`src/rtl/aes_core_arbiter_pkg.sv`:
```
// Shared definitions for the AES core arbiter.
//   DATA_W / RND_W : operand and round-count widths
//   NUM_REQ        : number of requesters sharing the core
//   req_idx_t      : requester index
//   state_e        : sequencer states
package aes_pkg;
  localparam int DATA_W  = 16;
  localparam int RND_W   = 4;
  localparam int NUM_REQ = 2;

  typedef logic [$clog2(NUM_REQ)-1:0] req_idx_t;

  typedef enum logic [1:0] {IDLE, LOAD, BUSY, RESP} state_e;
endpackage

```
`src/rtl/aes_core_arbiter_if.sv`:
```
// Requester-side bus of the AES core arbiter.
//   req_valid/req_ready          : per-requester job handshake
//   req_data/key/iv/rounds       : per-requester job operands, [i] = requester i
//   rsp_valid/rsp_ready          : per-requester result handshake
//   rsp_data/rsp_err             : shared result bus, qualified by rsp_valid
// master = requesters, slave = arbiter.
interface aes_core_arbiter_if
  import aes_pkg::*;
#(
  parameter int DATA_W = aes_pkg::DATA_W,
  parameter int RND_W  = aes_pkg::RND_W
);
  logic [NUM_REQ-1:0]             req_valid;
  logic [NUM_REQ-1:0]             req_ready;
  logic [NUM_REQ-1:0][DATA_W-1:0] req_data;
  logic [NUM_REQ-1:0][DATA_W-1:0] req_key;
  logic [NUM_REQ-1:0][DATA_W-1:0] req_iv;
  logic [NUM_REQ-1:0][RND_W-1:0]  req_rounds;
  logic [NUM_REQ-1:0]             rsp_valid;
  logic [NUM_REQ-1:0]             rsp_ready;
  logic [DATA_W-1:0]              rsp_data;
  logic                           rsp_err;

  modport master (
    output req_valid, req_data, req_key, req_iv, req_rounds, rsp_ready,
    input  req_ready, rsp_valid, rsp_data, rsp_err
  );

  modport slave (
    input  req_valid, req_data, req_key, req_iv, req_rounds, rsp_ready,
    output req_ready, rsp_valid, rsp_data, rsp_err
  );
endinterface

```
`src/rtl/aes_core_arbiter_rr_picker.sv`:
```
// Two-input round-robin grant, purely combinational.
//   valid_i       : per-requester valid
//   rr_ptr_i      : preferred requester
//   grant_valid_o : some requester is valid
//   grant_idx_o   : winner; the preferred one unless it is idle
module aes_rr_picker
  import aes_pkg::*;
(
  input  logic [NUM_REQ-1:0] valid_i,
  input  req_idx_t           rr_ptr_i,
  output logic               grant_valid_o,
  output req_idx_t           grant_idx_o
);
  assign grant_valid_o = |valid_i;
  assign grant_idx_o   = valid_i[rr_ptr_i] ? rr_ptr_i : ~rr_ptr_i;
endmodule

```
`src/rtl/aes_core_arbiter.sv`:
```
// Shares one AES core between two requesters. Grants round-robin, registers
// the winner's operands, pulses core_load, waits for a rising core_finish and
// returns the result to the owner. One job in flight at a time.
//   clk, nrst          : clock, async active-low reset
//   bus (slave)        : requester job/result handshakes
//   core_load          : one-cycle start pulse to the core
//   core_data_input / core_input_vector / core_key / core_round_number
//                      : registered operands, held between jobs
//   core_data_output   : core ciphertext
//   core_finish        : core done level
// Build option: AES_ARB_TIMEOUT_EN adds a BUSY watchdog of TIMEOUT_CYC cycles
// that returns an error response when the core never finishes.
module aes_core_arbiter
  import aes_pkg::*;
#(
  parameter int DATA_W      = aes_pkg::DATA_W,
  parameter int RND_W       = aes_pkg::RND_W,
  parameter int TIMEOUT_CYC = 255
) (
  input  logic              clk,
  input  logic              nrst,
  aes_core_arbiter_if.slave bus,
  output logic              core_load,
  output logic [DATA_W-1:0] core_data_input,
  output logic [DATA_W-1:0] core_input_vector,
  output logic [DATA_W-1:0] core_key,
  output logic [RND_W-1:0]  core_round_number,
  input  logic [DATA_W-1:0] core_data_output,
  input  logic              core_finish
);
  state_e            state_q, state_d;
  req_idx_t          owner_q, rr_ptr_q, gnt_idx;
  logic              gnt_vld, accept, rsp_hs, fin_q, fin_edge, to_hit, zero_rnd;
  logic [DATA_W-1:0] din_q, iv_q, key_q, res_q;
  logic [RND_W-1:0]  rnd_q;
  logic              err_q;

  aes_rr_picker u_pick (
    .valid_i       (bus.req_valid),
    .rr_ptr_i      (rr_ptr_q),
    .grant_valid_o (gnt_vld),
    .grant_idx_o   (gnt_idx)
  );

  assign accept   = (state_q == IDLE) && gnt_vld;
  assign zero_rnd = (bus.req_rounds[gnt_idx] == '0);
  assign rsp_hs   = (state_q == RESP) && bus.rsp_ready[owner_q];
  // A finish level still high from the previous job carries no edge.
  assign fin_edge = core_finish && !fin_q;

`ifdef AES_ARB_TIMEOUT_EN
  localparam int CNT_W = ($clog2(TIMEOUT_CYC + 1) > 8) ? $clog2(TIMEOUT_CYC + 1) : 8;
  logic [CNT_W-1:0] to_cnt_q;

  // Counts BUSY cycles; fires on the TIMEOUT_CYC-th one.
  always_ff @(posedge clk or negedge nrst) begin
    if (!nrst)                 to_cnt_q <= '0;
    else if (state_q == BUSY)  to_cnt_q <= to_cnt_q + 1'b1;
    else                       to_cnt_q <= '0;
  end
  assign to_hit = (to_cnt_q == CNT_W'(TIMEOUT_CYC - 1));
`else
  // No watchdog: BUSY waits for the core indefinitely. Constant-false, the
  // limit parameter stays on the port list so both builds share one interface.
  assign to_hit = (TIMEOUT_CYC < 0);
`endif

  always_ff @(posedge clk or negedge nrst) begin
    if (!nrst) state_q <= IDLE;
    else       state_q <= state_d;
  end

  always_comb begin
    state_d = state_q;
    case (state_q)
      IDLE:    if (gnt_vld) state_d = zero_rnd ? RESP : LOAD;
      LOAD:    state_d = BUSY;
      BUSY:    if (fin_edge || to_hit) state_d = RESP;
      RESP:    if (rsp_hs) state_d = IDLE;
      default: state_d = IDLE;
    endcase
  end

  always_comb begin
    bus.req_ready = '0;
    bus.rsp_valid = '0;
    core_load     = 1'b0;
    case (state_q)
      // Gated by nrst so nothing looks accepted while reset holds the FSM.
      IDLE:    if (gnt_vld && nrst) bus.req_ready[gnt_idx] = 1'b1;
      LOAD:    core_load = 1'b1;
      RESP:    bus.rsp_valid[owner_q] = 1'b1;
      default: ;
    endcase
  end

  always_ff @(posedge clk or negedge nrst) begin
    if (!nrst) begin
      fin_q    <= 1'b0;
      owner_q  <= '0;
      rr_ptr_q <= '0;
      din_q    <= '0;
      iv_q     <= '0;
      key_q    <= '0;
      rnd_q    <= '0;
      res_q    <= '0;
      err_q    <= 1'b0;
    end else begin
      fin_q <= core_finish;
      if (accept) begin
        owner_q <= gnt_idx;
        din_q   <= bus.req_data[gnt_idx];
        iv_q    <= bus.req_iv[gnt_idx];
        key_q   <= bus.req_key[gnt_idx];
        rnd_q   <= bus.req_rounds[gnt_idx];
        // Zero rounds skips the core and answers with an error directly.
        if (zero_rnd) begin
          res_q <= '0;
          err_q <= 1'b1;
        end
      end
      if (state_q == BUSY) begin
        if (fin_edge) begin
          res_q <= core_data_output;
          err_q <= 1'b0;
        end else if (to_hit) begin
          res_q <= '0;
          err_q <= 1'b1;
        end
      end
      if (rsp_hs) rr_ptr_q <= ~owner_q;
    end
  end

  assign bus.rsp_data      = res_q;
  assign bus.rsp_err       = err_q;
  assign core_data_input   = din_q;
  assign core_input_vector = iv_q;
  assign core_key          = key_q;
  assign core_round_number = rnd_q;
endmodule

```
`src/flat_wrapper.sv`:
```
// flat-port wrapper written by rule: the top's interface ports become plain ports
module aes_core_arbiter_flat import aes_pkg::*;
#(
  parameter int DATA_W      = aes_pkg::DATA_W,
  parameter int RND_W       = aes_pkg::RND_W,
  parameter int TIMEOUT_CYC = 255
)
  (clk, nrst, core_load, core_data_input, core_input_vector, core_key, core_round_number, core_data_output, core_finish, bus_req_valid, bus_req_data, bus_req_key, bus_req_iv, bus_req_rounds, bus_rsp_ready, bus_req_ready, bus_rsp_valid, bus_rsp_data, bus_rsp_err);
  aes_core_arbiter_if #(.DATA_W(DATA_W), .RND_W(RND_W)) bus_i ();
  input  logic clk;
  input  logic nrst;
  output logic core_load;
  output logic [DATA_W-1:0] core_data_input;
  output logic [DATA_W-1:0] core_input_vector;
  output logic [DATA_W-1:0] core_key;
  output logic [RND_W-1:0] core_round_number;
  input  logic [DATA_W-1:0] core_data_output;
  input  logic core_finish;
  input wire logic [$bits(bus_i.req_valid)-1:0] bus_req_valid;
  input wire logic [$bits(bus_i.req_data)-1:0] bus_req_data;
  input wire logic [$bits(bus_i.req_key)-1:0] bus_req_key;
  input wire logic [$bits(bus_i.req_iv)-1:0] bus_req_iv;
  input wire logic [$bits(bus_i.req_rounds)-1:0] bus_req_rounds;
  input wire logic [$bits(bus_i.rsp_ready)-1:0] bus_rsp_ready;
  output wire logic [$bits(bus_i.req_ready)-1:0] bus_req_ready;
  output wire logic [$bits(bus_i.rsp_valid)-1:0] bus_rsp_valid;
  output wire logic [$bits(bus_i.rsp_data)-1:0] bus_rsp_data;
  output wire logic [$bits(bus_i.rsp_err)-1:0] bus_rsp_err;
  assign bus_i.req_valid = bus_req_valid;
  assign bus_i.req_data = bus_req_data;
  assign bus_i.req_key = bus_req_key;
  assign bus_i.req_iv = bus_req_iv;
  assign bus_i.req_rounds = bus_req_rounds;
  assign bus_i.rsp_ready = bus_rsp_ready;
  assign bus_req_ready = bus_i.req_ready;
  assign bus_rsp_valid = bus_i.rsp_valid;
  assign bus_rsp_data = bus_i.rsp_data;
  assign bus_rsp_err = bus_i.rsp_err;
  aes_core_arbiter #(.DATA_W(DATA_W), .RND_W(RND_W), .TIMEOUT_CYC(TIMEOUT_CYC)) u_core (.clk(clk), .nrst(nrst), .bus(bus_i), .core_load(core_load), .core_data_input(core_data_input), .core_input_vector(core_input_vector), .core_key(core_key), .core_round_number(core_round_number), .core_data_output(core_data_output), .core_finish(core_finish));
endmodule
```
`config.mk`:
```
export PLATFORM = ihp-sg13g2
export DESIGN_NAME = aes_core_arbiter_flat
export DESIGN_NICKNAME = d
export VERILOG_FILES = /design/src/rtl/aes_core_arbiter_pkg.sv /design/src/rtl/aes_core_arbiter_if.sv /design/src/rtl/aes_core_arbiter_rr_picker.sv /design/src/rtl/aes_core_arbiter.sv /design/src/flat_wrapper.sv
export SDC_FILE = /design/constraint.sdc
export NUM_CORES = 1
export LEC_CHECK = 0
export ABC_AREA = 1
export BUFFER_PORTS_ARGS = -buffer_cell sg13g2_buf_4
export CAP_MARGIN = 10
export CORE_MARGIN = 20
export CORE_UTILIZATION = 30
export CTS_CLUSTER_DIAMETER = 200
export DETAILED_ROUTE_END_ITERATION = 8
export GPL_TIMING_DRIVEN = 0
export PLACE_DENSITY = 0.64
export SLEW_MARGIN = 10
export SYNTH_ARGS = -nofsm -noshare
export SYNTH_HDL_FRONTEND = slang
export SYNTH_SLANG_ARGS = --single-unit
```
`constraint.sdc`:
```
create_clock -name clk -period 1.2 [get_ports clk]
set_input_delay 0.24 -clock clk [delete_from_list [all_inputs] [get_ports clk]]
set_output_delay 0.24 -clock clk [all_outputs]
set_load 0.01 [all_outputs]
```
; ---- Word-level counts from Yosys, hierarchy flattened
; Index checks and enable logic that the tools add are counted.
[classes]
order_cmp = 5
eq_ne = 6
mux = 34
n_bitwise = 2
n_reduce_logical = 11
[op_table]
columns = operator, n
row1 = 16-bit two-way mux, 10
row2 = 2-bit two-way mux, 7
row3 = 1-bit two-way mux, 12
row4 = 4-bit two-way mux, 2
row5 = 2-bit case mux with 4 select lines, 1
row6 = 1-bit logical AND, 6
row7 = 1-bit by 2-bit < comparator with 1-bit output (second input constant), 3
row8 = 2-bit by 1-bit != test with 1-bit output (second input constant), 3
row9 = 2-bit == test (second input constant), 2
row10 = 4-bit zero test, 1
row11 = 3-bit AND reduction, 1
row12 = 1-bit demux with 1-bit select, 2
row13 = 2-bit by 1-bit == test with 1-bit output (second input constant), 1
row14 = 1-bit greater-or-equal comparator (second input constant), 2
row15 = 2-bit zero test, 1
row16 = 1-bit inverter, 2
row17 = 2-bit OR reduction, 1
row18 = 1-bit zero test, 1
[totals]
regBits = 74
inputBits = 127
wordCells = 68

; ---- Logic depth before layout (Yosys ltp)
; Gate-level depths: netlist (run 1).
[logic_depth]
word_depth = 10
mapped_depth = 11
depth_no_buf = 10

; ---- Modules after synthesis
; A second synthesis (run 1) with hierarchy kept.
[hier_totals]
hier_cells = 419
area_unflattened_um2 = 6633.4
[by_module_without_submodules]
columns = mod, n_inst, cells_per_inst, area_each_um2
row1 = aes_core_arbiter, 1, 413, 6577.2
row2 = aes_rr_picker, 1, 6, 56.2

; ---- Least setup slack after synthesis (run 1)
; No wires, ideal clock.
[synth_path]
path_kind = input-to-output
startpoint = in bus_req_valid[0]
endpoint = out bus_req_ready[1]
arrival_time_ns = 0.826
required_time_ns = 0.960
setup_slack_ns = 0.134
path_stages = 8
n_path_buf = 2
cell_sequence = inv_2 nand2_2 nand2_2 nor2b_2 buf_4 inv_2 buf_4 nor2_1
[synth_between]
elab_chain_cells = 9
[synth_rtl]
columns = element, line_no
row1 = "start, declared", flat_wrapper.sv:19  ; input wire logic [$bits(bus_i.req_valid)-1:0] bus_req_valid;
row2 = 1-bit two-way mux (not written as such) (2 in a row), aes_core_arbiter_rr_picker.sv:15  ; assign grant_idx_o = valid_i[rr_ptr_i] ? rr_ptr_i : ~rr_ptr_i;
row3 = 1-bit two-way mux, aes_core_arbiter_rr_picker.sv:15
row4 = 1-bit by 2-bit < comparator with 1-bit output (not written as such) / 1-bit greater-or-equal comparator (equally long branches), aes_core_arbiter.sv:90  ; IDLE: if (gnt_vld && nrst) bus.req_ready[gnt_idx] = 1'b1;
row5 = 1-bit logical AND (not written as such), aes_core_arbiter.sv:90
row6 = 1-bit two-way mux (not written as such), aes_core_arbiter.sv:90
row7 = 1-bit demux with 1-bit select, aes_core_arbiter.sv:90
row8 = 2-bit two-way mux *, aes_core_arbiter.sv:90
row9 = 2-bit two-way mux *, aes_core_arbiter.sv:88  ; case (state_q)
row10 = "end, declared", flat_wrapper.sv:25  ; output wire logic [$bits(bus_i.req_ready)-1:0] bus_req_ready;
; Every way passes the cells marked *; elsewhere a longest branch is shown, timed or not. The select of a mux whose other input is x is not followed.

; ---- Worst setup path in the final report (run 1)
[layout_path]
startpoint = reg u_core.rr_ptr_q
endpoint = out bus_req_ready[0]
[layout_between]
elab_chain_cells = 9
[layout_rtl]
columns = element, line_no
row1 = "start, declared", aes_core_arbiter.sv:32  ; req_idx_t owner_q, rr_ptr_q, gnt_idx;
row2 = "start signal, assigned", aes_core_arbiter.sv:131  ; if (rsp_hs) rr_ptr_q <= ~owner_q;
row3 = 1-bit two-way mux (not written as such) (2 in a row), aes_core_arbiter_rr_picker.sv:15
row4 = 1-bit two-way mux *, aes_core_arbiter_rr_picker.sv:15
row5 = 1-bit by 2-bit < comparator with 1-bit output (not written as such) / 1-bit greater-or-equal comparator (equally long branches), aes_core_arbiter.sv:90
row6 = 1-bit logical AND (not written as such), aes_core_arbiter.sv:90
row7 = 1-bit two-way mux (not written as such), aes_core_arbiter.sv:90
row8 = 1-bit demux with 1-bit select *, aes_core_arbiter.sv:90
row9 = 2-bit two-way mux *, aes_core_arbiter.sv:90
row10 = 2-bit two-way mux *, aes_core_arbiter.sv:88
; Marks and branches as above.

==> results of run 1 <==
metrics by stage:
| stage | instance area, um2 | hold slack [ps] | utilization | worst slack, ps |
|---|---|---|---|---|
| floorplan | 6290 | 272 | - | 134 |
| global placement | 9190 | 293 | 0.455 | -143 |
| detailed placement | 9410 | 301 | 0.466 | -547 |
| CTS | 10900 | 28.6 | 0.541 | -276 |
| global route | 10900 | 20.0 | 0.541 | -291 |
| finish | 10900 | 43.8 | 0.541 | -208 |
layout make-up:
type,count,share of cell area
Buffer,21,0.0378
Clock buffer,17,0.0685
Clock inverter,6,0.00299
Inverter,62,0.0334
Multi-Input combinational cell,213,0.190
Sequential cell,74,0.332
Timing Repair Buffer,269,0.335
worst register-to-register path: cells and delay by family, from the launching register on:
family                 cells  stage delay [ps]
buffers and inverters      7              540
flip-flops                 1              200
AND/OR/NAND/NOR            8              490
synthesized netlist by cell type (all sizes together):
cell type / count
nor2b: 20
inv: 62
buf: 21
o21ai: 52
and2: 2
nand3b: 1
nor2: 11
a21oi: 1
dfrbpq: 74
a22oi: 49
nand3: 6
nand2: 67
mux2: 4
what timing repair did:
| item | CTS | global route |
|---|---|---|
| gates resized for setup | 70 | 25 |
| pin swaps | 6 | 9 |
| endpoints found under the setup margin | 59 | 55 |
| setup buffers | 35 | 13 |
| cloned | 0 | 0 |
| endpoints found under the hold margin | 0 | 0 |
sequential cells by signal, indices dropped and copies added, names as in the netlist:
register,flops
u_core.bus.rsp_data,16
u_core.bus.rsp_err,1
u_core.core_data_input,16
u_core.core_input_vector,16
u_core.core_key,16
u_core.core_round_number,4
u_core.fin_q,1
u_core.owner_q,1
u_core.rr_ptr_q,1
u_core.state_q,2
cells by family (layout without fill, tap and decap cells):
family / Yosys count / after routing / synth area share
compound gates: 102 / 102 / 0.162
buf+inv: 83 / 375 / 0.100
flops: 74 / 74 / 0.577
mux: 4 / 4 / 0.0118
simple gates: 107 / 107 / 0.149
layer usage:
| metal | track usage | vias up | share of wire |
|---|---|---|---|
| Metal2 | 0.194 | 1555 | 0.53 |
| Metal4 | 0 | 0 | 0.0051 |
| Metal5 | 0 | - | 0 |
| Metal3 | 0.135 | 23 | 0.47 |
| Metal1 | - | 1864 | - |
report_power, final:
group | internal, mW | switching [mW] | total [mW]
registers | 4.96 | 0.412 | 5.38
clock network | 2.01 | 0.850 | 2.86
logic | 2.48 | 1.87 | 4.34
total | 9.45 | 3.13 | 12.6
worst paths after layout:
path	endpoint	slack, ps	cells after the start
setup reg to reg	u_core.bus.rsp_data[9]	-160	15
min in group asynchronous	u_core.core_input_vector[13]	350	2
hold reg to reg	u_core.bus.rsp_err	300	2
setup / recovery	bus_req_ready[0]	-210	10
hold / removal	u_core.fin_q	40	1
max in group asynchronous	u_core.bus.rsp_err	180	4
==> metrics, run 1 <==
HP Start=core_finish; maximum number of pins on one net before global-route repair=17; worst-path cell chain=inv_4 -> nand2_2 -> nand2_2 -> buf_8 -> buf_1 -> nor2_2 -> inv_4 -> buf_16 -> nor2_2 -> buf_8; top cell type by total area after synthesis=dfrbpq_1; commonest non-fill, non-tap cells in the layout=buf_4 (203), dfrbpq_1 (71), inv_1 (63); Metal3 wire length=between 9000 and 10000 um; Mean Syn Cell Area=17.0 um2; H-tree level count=4; count of input and output buffers=200; ANT nets after route=0; Die Span Y=approximately 180 um; crit-path max cell delay=roughly 200 ps; initial core utilization=0.311; I/O pins=approximately 200; sequential-to-total area share from yosys stat=0.577; wire length on Metal4=105 um; IR drop worst, VDD=0.0181 V; max-fanout violation count=1; GRT overflow=0; Slew Viols, Final=0; maxcap violations=0; Tmin final=~1400 ps; Rel. slew slack=0.892; post-route setup slack=-208 ps; violated checks=max-fanout violations, negative setup slack; Post-Syn Nets=just under 500; WP data required=about 960 ps; vias=approximately 3400; Multi-input gate area=2080 um2; vias in the first global route=roughly 3900; Power Dens Cells=1150 nW/um2; clk slew on worst S/H paths=around 30 ps; die width=between 150 and 200 um; Fmax=~710 MHz; Total GRT Usage=0.0808; fin nets=roughly 800; Metal2 wire length=between 10000 and 15000 um; CTS tree=done; first-pass GRT wire length=between 20000 and 30000 um; area grow syn2layout=73.9%; Synth area leaders=dfrbpq_1 (58%), a22oi_1 (8.5%), o21ai_1 (7.5%); CP delay by family, top=buffers and inverters; GPL Wtd Cong=~0.58; mean number of vias per cell=between 5 and 6; yosys warns=1; fillers=approximately 1100; worst skew pair latency=290 ps; CP max-delay cell=dfrbpq_2; Post-route DRC=0; WP buf/inv=6; hpwl dp=16700 um; core area=~20000 um2; storage element area=between 3000 and 4000 um2; Gate Count Post-Synth=370; Routed WL=20500 um; share of layout cells above drive strength 1=0.464; Leak Pwr=between 600 and 700 nW; row cnt=37; CTS Root Cell=buf_8; Post-CTS Hold Buffers=0; Critical Path End Type=output pin; unrepaired setup endpoints after global routing=yes; Initial DRC Count=131; Netlist Area Pre-Place=6290 um2; first-pass iteration count of the detailed router=4; Final Skew=between 2 and 2.5 ps; Crit path arrival time=1170 ps; final hold violations=0; die area=34100 um2; area share of the largest cell type after synthesis=0.577; Setup crit start=u_core.rr_ptr_q; fin crit share=1.17; Hold Crit Class=input port to flip-flop; Netlist cell types=23; worst-path maximum fanout=3; final cell count without fillers=between 600 and 700; setup TNS=-2770 ps; #FFs+latches synth=between 70 and 80; WS Path Type=flip-flop to output pin; Design Power=12.6 mW; CTS max path bufs=2; TritonCTS Sinks=74; CTS Buf Count=17; number of tapcells=0; Setup violations, final=27; average wire per standard cell=a little over 30 um; antenna violations before repair=0; placed cells=about 600; Worst Setup Start Kind=flip-flop; Reg2Reg Launch Point=u_core.rr_ptr_q; outcome=complete, but fails checks; Least-Margin Pin Slew=271 ps; most common cell after layout, fill and taps aside=buf_4; number of diodes=0
Power figures use the tool's default switching activity.
==> inputs of run 2 (changes only) <==
--- a/config.mk
+++ b/config.mk
@@ -8,12 +8,11 @@
 export ABC_AREA = 1
 export BUFFER_PORTS_ARGS = -buffer_cell sg13g2_buf_4
 export CAP_MARGIN = 10
-export CORE_MARGIN = 20
 export CORE_UTILIZATION = 30
 export CTS_CLUSTER_DIAMETER = 200
 export DETAILED_ROUTE_END_ITERATION = 8
-export GPL_TIMING_DRIVEN = 0
-export PLACE_DENSITY = 0.64
+export GPL_TIMING_DRIVEN = 1
+export PLACE_DENSITY = 0.58
 export SLEW_MARGIN = 10
 export SYNTH_ARGS = -nofsm -noshare
 export SYNTH_HDL_FRONTEND = slang
==> run 2 against run 1 <==
Against the previous run:
- the run still ends with max-fanout violations, negative setup slack unresolved
- sequential share of layout area grew 0.65 points
- setup slack improved by 170 ps
- total power is 2.0% lower
- non-clock buffer count fell by 12
- utilization is 1.0 points lower
- highest routed layer unchanged
- sequential power about the same
- final cell count fell by 1.8%
- sequential cell count is the same
- fmax grew 14%
- register-to-register slack improved by 200 ps
==> metrics, run 2 (same netlist as run 1, synthesis figures left out) <==
worst skew pair latency=290 ps (about the same); H-tree level count=4 (unchanged); fin crit share=1.03 (was 1.17); CTS Root Cell=buf_8 (unchanged); GPL Wtd Cong=0.609 (was 0.580); number of diodes=0 (unchanged); die area=32300 um2 (was 34100 um2); core area=20200 um2 (unchanged); commonest non-fill, non-tap cells in the layout=buf_4 (204), dfrbpq_1 (71), inv_1 (63) (was buf_4 (203), dfrbpq_1 (71), inv_1 (63)); Least-Margin Pin Slew=224 ps (was 271 ps); Tmin final=1240 ps (was 1410 ps); Slew Viols, Final=0 (unchanged); setup TNS=-53.3 ps (was -2770 ps); first-pass GRT wire length=27200 um (was 29800 um); most common cell after layout, fill and taps aside=buf_4 (unchanged); Setup crit start=u_core.state_q[1] (was u_core.rr_ptr_q); Critical Path End Type=output pin (unchanged); max-fanout violation count=1 (unchanged); Crit path arrival time=1000 ps (was 1170 ps); ANT nets after route=0 (unchanged); number of tapcells=0 (unchanged); die width=180 um (was 185 um); Reg2Reg Launch Point=u_core.rr_ptr_q (unchanged); area grow syn2layout=70.6% (was 73.9%); mean number of vias per cell=5.15 (was 5.20); Rel. slew slack=0.911 (was 0.892); Setup violations, final=2 (was 27); Total GRT Usage=0.0762 (was 0.0808); first-pass iteration count of the detailed router=4 (unchanged); count of input and output buffers=200 (unchanged); Design Power=12.3 mW (was 12.6 mW); Final Skew=3.79 ps (was 2.04 ps); final hold violations=0 (unchanged); row cnt=37 (unchanged); worst-case hold slack=39.6 ps (was 43.8 ps); Worst Setup Start Kind=flip-flop (unchanged); hpwl dp=15000 um (was 16700 um); TritonCTS Sinks=74 (unchanged); violated checks=max-fanout violations, negative setup slack (unchanged); clk slew on worst S/H paths=30 ps (about the same); GRT overflow=0 (unchanged); vias=3345 (was 3442); r2r worst-path depth=12 (was 15); Leak Pwr=699 nW (was 689 nW); CTS Buf Count=17 (unchanged); Hold Crit Class=input port to flip-flop (unchanged); share of layout cells above drive strength 1=0.472 (was 0.464); maxcap violations=0 (unchanged); Post-route DRC=0 (unchanged); Post-CTS Hold Buffers=0 (unchanged); average wire per standard cell=28.1 um (was 31.0 um); R2R Path End=u_core.bus.rsp_data[13] (was u_core.bus.rsp_data[9]); CP endpoint=bus_req_ready[0] (unchanged); antenna violations before repair=0 (unchanged); outcome=complete, but fails checks (unchanged); hold path cells=1 (unchanged); maximum number of pins on one net before global-route repair=17 (unchanged); CTS max path bufs=2 (unchanged); WP data required=960 ps (about the same); I/O pins=201 (unchanged); Reg2Reg Setup Slack=40 ps (was -160 ps); worst-path maximum fanout=4 (was 3); Fmax=807 MHz (was 710 MHz); vias in the first global route=3776 (was 3858); unrepaired setup endpoints after global routing=yes (unchanged); fin nets=773 (was 785); CTS tree=done (unchanged); WS Path Type=flip-flop to output pin (unchanged); Routed WL=18300 um (was 20500 um); Power Dens Cells=1150 nW/um2 (about the same); initial core utilization=0.311 (unchanged); post-route setup slack=-39.3 ps (was -208 ps); Die Span Y=180 um (was 185 um); IR drop worst, VDD=0.0386 V (was 0.0181 V); Initial DRC Count=186 (was 131)
## run 2: cell types whose count changed in the layout (fill, tap and decap cells not counted)
cell / before / now
buf_1: 51 / 40
buf_2: 12 / 15
buf_8: 21 / 18
buf_16: 20 / 18
inv_2: 2 / 4
buf_4: 203 / 204
inv_4: 2 / 1
inv_8: 1 / 0
nand2_1: 34 / 33
nand2_2: 33 / 34
## run 2: report_power, final
| group | switching [mW] | internal (mW) |
|---|---|---|
| logic | 1.74 | 2.35 |
| clock network | 0.844 | 2.01 |
| registers | 0.416 | 4.97 |
## run 2: timing repair
| action | 4_1_cts | 5_1_grt |
|---|---|---|
| pin swaps | 5 | 8 |
| gates cloned | 0 | 0 |
| setup buffers | 20 | 11 |
| resized for setup | 8 | 46 |
| setup endpoints to repair | 7 | 67 |
## run 2: through the flow
stage | area, um2 | instances | utilization | setup WS [ps]
floorplan | 6290 | 370 | - | 134
global placement | 9450 | 604 | 0.468 | -22.1
detailed placement | 9460 | 605 | 0.468 | -79.4
CTS | 10400 | 647 | 0.515 | -34.1
global route | 10700 | 650 | 0.531 | -152
finish | 10700 | 650 | 0.531 | -39.3
## run 2: metal layers
layer	vias up	GRT usage	wire, um
Metal1	1828	-	-
Metal2	1472	0.175	9400
Metal3	45	0.132	8590
Metal4	0	0.00196	273
Metal5	-	0	0
## run 2: layout make-up
class	instances	area [um2]
inverters	62	350
fillers	1128	9490
clock inverters	6	32.7
multi-input cells	213	2080
repair buffers	278	3880
flip-flops and latches	74	3630
clock buffers	17	749
## run 2: worst max-delay path: stages (launching register included)
cell and delay, ps:
dfrbpq_2 180, nor2_2 70, o21ai_1 130, nor2_2 110, inv_2 60, nor2_2 70
buf_8 90
## run 2: worst min-delay path by stage
stage	from	endpoint	slack [ps]
finish	core_finish	u_core.fin_q	40
global route	core_finish	u_core.fin_q	20
CTS	core_finish	u_core.fin_q	30
detailed placement	u_core.bus.rsp_err	u_core.bus.rsp_err	310
global placement	u_core.owner_q	u_core.owner_q	310
floorplan	core_finish	u_core.fin_q	270
==> inputs of run 3 (changes only) <==
--- a/config.mk
+++ b/config.mk
@@ -8,6 +8,7 @@
 export ABC_AREA = 1
 export BUFFER_PORTS_ARGS = -buffer_cell sg13g2_buf_4
 export CAP_MARGIN = 10
+export CORE_MARGIN = 30
 export CORE_UTILIZATION = 30
 export CTS_CLUSTER_DIAMETER = 200
 export DETAILED_ROUTE_END_ITERATION = 8
==> run 3 against run 2 <==
Against the previous run:
- the run still ends with max-fanout violations, negative setup slack unresolved
- clock-buffer cell count did not move
- worst hold slack improved by 72 ps
- setup slack improved by 13 ps
- sequential power barely moved
- non-clock buffer count fell by 5
- register-to-register slack got worse by 60 ps
- final cell count fell by 0.77%
- global-route usage fell by 1.1 points
- critical path type unchanged
==> metrics, run 3 (same netlist as run 1, synthesis figures left out) <==
fin nets=768 (was 773); maximum number of pins on one net before global-route repair=17 (unchanged); Tmin final=1230 ps (was 1240 ps); WS Path Type=flip-flop to output pin (unchanged); H-tree level count=4 (unchanged); fin crit share=1.02 (was 1.03); outcome=complete, but fails checks (unchanged); share of layout cells above drive strength 1=0.468 (was 0.472); Fmax=816 MHz (was 807 MHz); DP Worst Slack=-93.9 ps (was -79.4 ps); die area=41900 um2 (was 32300 um2); Crit path arrival time=990 ps (was 1000 ps); commonest non-fill, non-tap cells in the layout=buf_4 (206), dfrbpq_1 (71), inv_1 (63) (was buf_4 (204), dfrbpq_1 (71), inv_1 (63)); CTS tree=done (unchanged); clk slew on worst S/H paths=30 ps (about the same); Critical Path End Type=output pin (unchanged); CTS Buf Count=17 (unchanged); hpwl dp=17200 um (was 15000 um); average wire per standard cell=31.7 um (was 28.1 um); Power Dens Cells=1160 nW/um2 (was 1150 nW/um2); area grow syn2layout=67.7% (was 70.6%); I/O pins=201 (unchanged); Slew Viols, Final=0 (unchanged); WP data required=960 ps (about the same); Die Span Y=205 um (was 180 um); Initial DRC Count=130 (was 186); max-fanout violation count=1 (unchanged); TritonCTS Sinks=74 (unchanged); first-pass GRT wire length=29000 um (was 27200 um); Rel. slew slack=0.905 (was 0.911); unrepaired setup endpoints after global routing=yes (unchanged); mean number of vias per cell=5.22 (was 5.15); worst skew pair latency=300 ps (was 290 ps); vias=3366 (was 3345); r2r worst-path depth=12 (unchanged); Total GRT Usage=0.0647 (was 0.0762); R2R Path End=u_core.bus.rsp_data[10] (was u_core.bus.rsp_data[13]); fillers=1187 (was 1128); Reg2Reg Launch Point=u_core.rr_ptr_q (unchanged); Post-route DRC=0 (unchanged); GPL Wtd Cong=0.587 (was 0.609); IR drop worst, VDD=0.0189 V (was 0.0386 V); first-pass iteration count of the detailed router=4 (unchanged); GRT overflow=0 (unchanged); count of input and output buffers=200 (unchanged); die width=205 um (was 180 um); Worst Setup Start Kind=flip-flop (unchanged); Setup violations, final=19 (was 2); Reg2Reg Setup Slack=-20 ps (was 40 ps); Final Skew=16.7 ps (was 3.79 ps); CTS Root Cell=buf_8 (unchanged); vias in the first global route=3708 (was 3776); final hold violations=0 (unchanged); Leak Pwr=739 nW (was 699 nW); number of tapcells=0 (unchanged); CTS max path bufs=2 (unchanged); number of diodes=0 (unchanged); initial core utilization=0.303 (was 0.311); row cnt=38 (was 37); post-route setup slack=-25.9 ps (was -39.3 ps); ANT nets after route=0 (unchanged); core area=20800 um2 (was 20200 um2); Routed WL=20500 um (was 18300 um); worst-path maximum fanout=4 (unchanged); CP endpoint=bus_req_ready[1] (was bus_req_ready[0]); Least-Margin Pin Slew=238 ps (was 224 ps); most common cell after layout, fill and taps aside=buf_4 (unchanged); violated checks=max-fanout violations, negative setup slack (unchanged); Setup crit start=u_core.state_q[1] (unchanged); antenna violations before repair=0 (unchanged); worst-case hold slack=112 ps (was 39.6 ps); Hold Crit Class=input port to flip-flop (unchanged); maxcap violations=0 (unchanged)
==> run 3: where the power goes <==
group          internal [mW]  switching (mW)
clock                   2.01           0.850
sequential              4.97           0.419
combinational           2.21            1.76
==> run 3: critical path, stage by stage, from the launching register on <==
cell,delay (ps)
dfrbpq_2,190
nor2_2,70
o21ai_1,60
buf_2,100
nor2b_2,80
inv_4,40
nor2_2,60
buf_8,90
==> run 3: what timing repair did <==
action,CTS,global route
gates resized for setup,10,21
hold endpoints to repair,0,1
endpoints found under the setup margin,15,62
setup buffers,19,5
pin swaps,5,2
hold buffers,0,1
==> run 3: cell type report <==
| class | instances | area [um2] | area share |
|---|---|---|---|
| sequential | 74 | 3630 | 0.344 |
| multi-input combinational | 213 | 2070 | 0.196 |
| clock buffer | 17 | 749 | 0.0711 |
| timing repair buffer | 273 | 3710 | 0.352 |
| inverter | 62 | 354 | 0.0336 |
| clock inverter | 6 | 32.7 | 0.00310 |
==> run 3: layer usage <==
layer | up-vias | wire (um) | track usage | part of all wire
Metal5 | - | 0 | 0 | 0
Metal4 | 0 | 110 | 0 | 0.0054
Metal3 | 29 | 9290 | 0.106 | 0.45
Metal2 | 1517 | 11100 | 0.158 | 0.54
Metal1 | 1820 | - | - | -
==> run 3: worst min path at each step <==
stage / from / to / slack, ps / cells past startpoint
2_1_floorplan: core_finish / u_core.fin_q / 270 / 0
3_3_place_gp: u_core.owner_q / u_core.owner_q / 310 / 2
3_5_place_dp: u_core.core_round_number[2] / u_core.core_round_number[2] / 310 / 1
4_1_cts: core_finish / u_core.fin_q / 20 / 1
5_1_grt: bus_req_key[18] / u_core.core_key[2] / 50 / 3
6_report: bus_req_key[29] / u_core.core_key[13] / 110 / 3
==> run 3: per-stage QoR <==
step | cell area, um2 | utilization | cells | setup TNS [ps] | total power, mW
CTS | 10400 | 0.502 | 643 | -70.7 | 12.2
finish | 10500 | 0.508 | 645 | -203 | 12.2
floorplan | 6290 | - | 370 | 0 | 6.98
detailed placement | 9450 | 0.455 | 601 | -1120 | 9.23
global route | 10500 | 0.508 | 645 | -3130 | 12.8
global placement | 9450 | 0.455 | 601 | -640 | 9.18
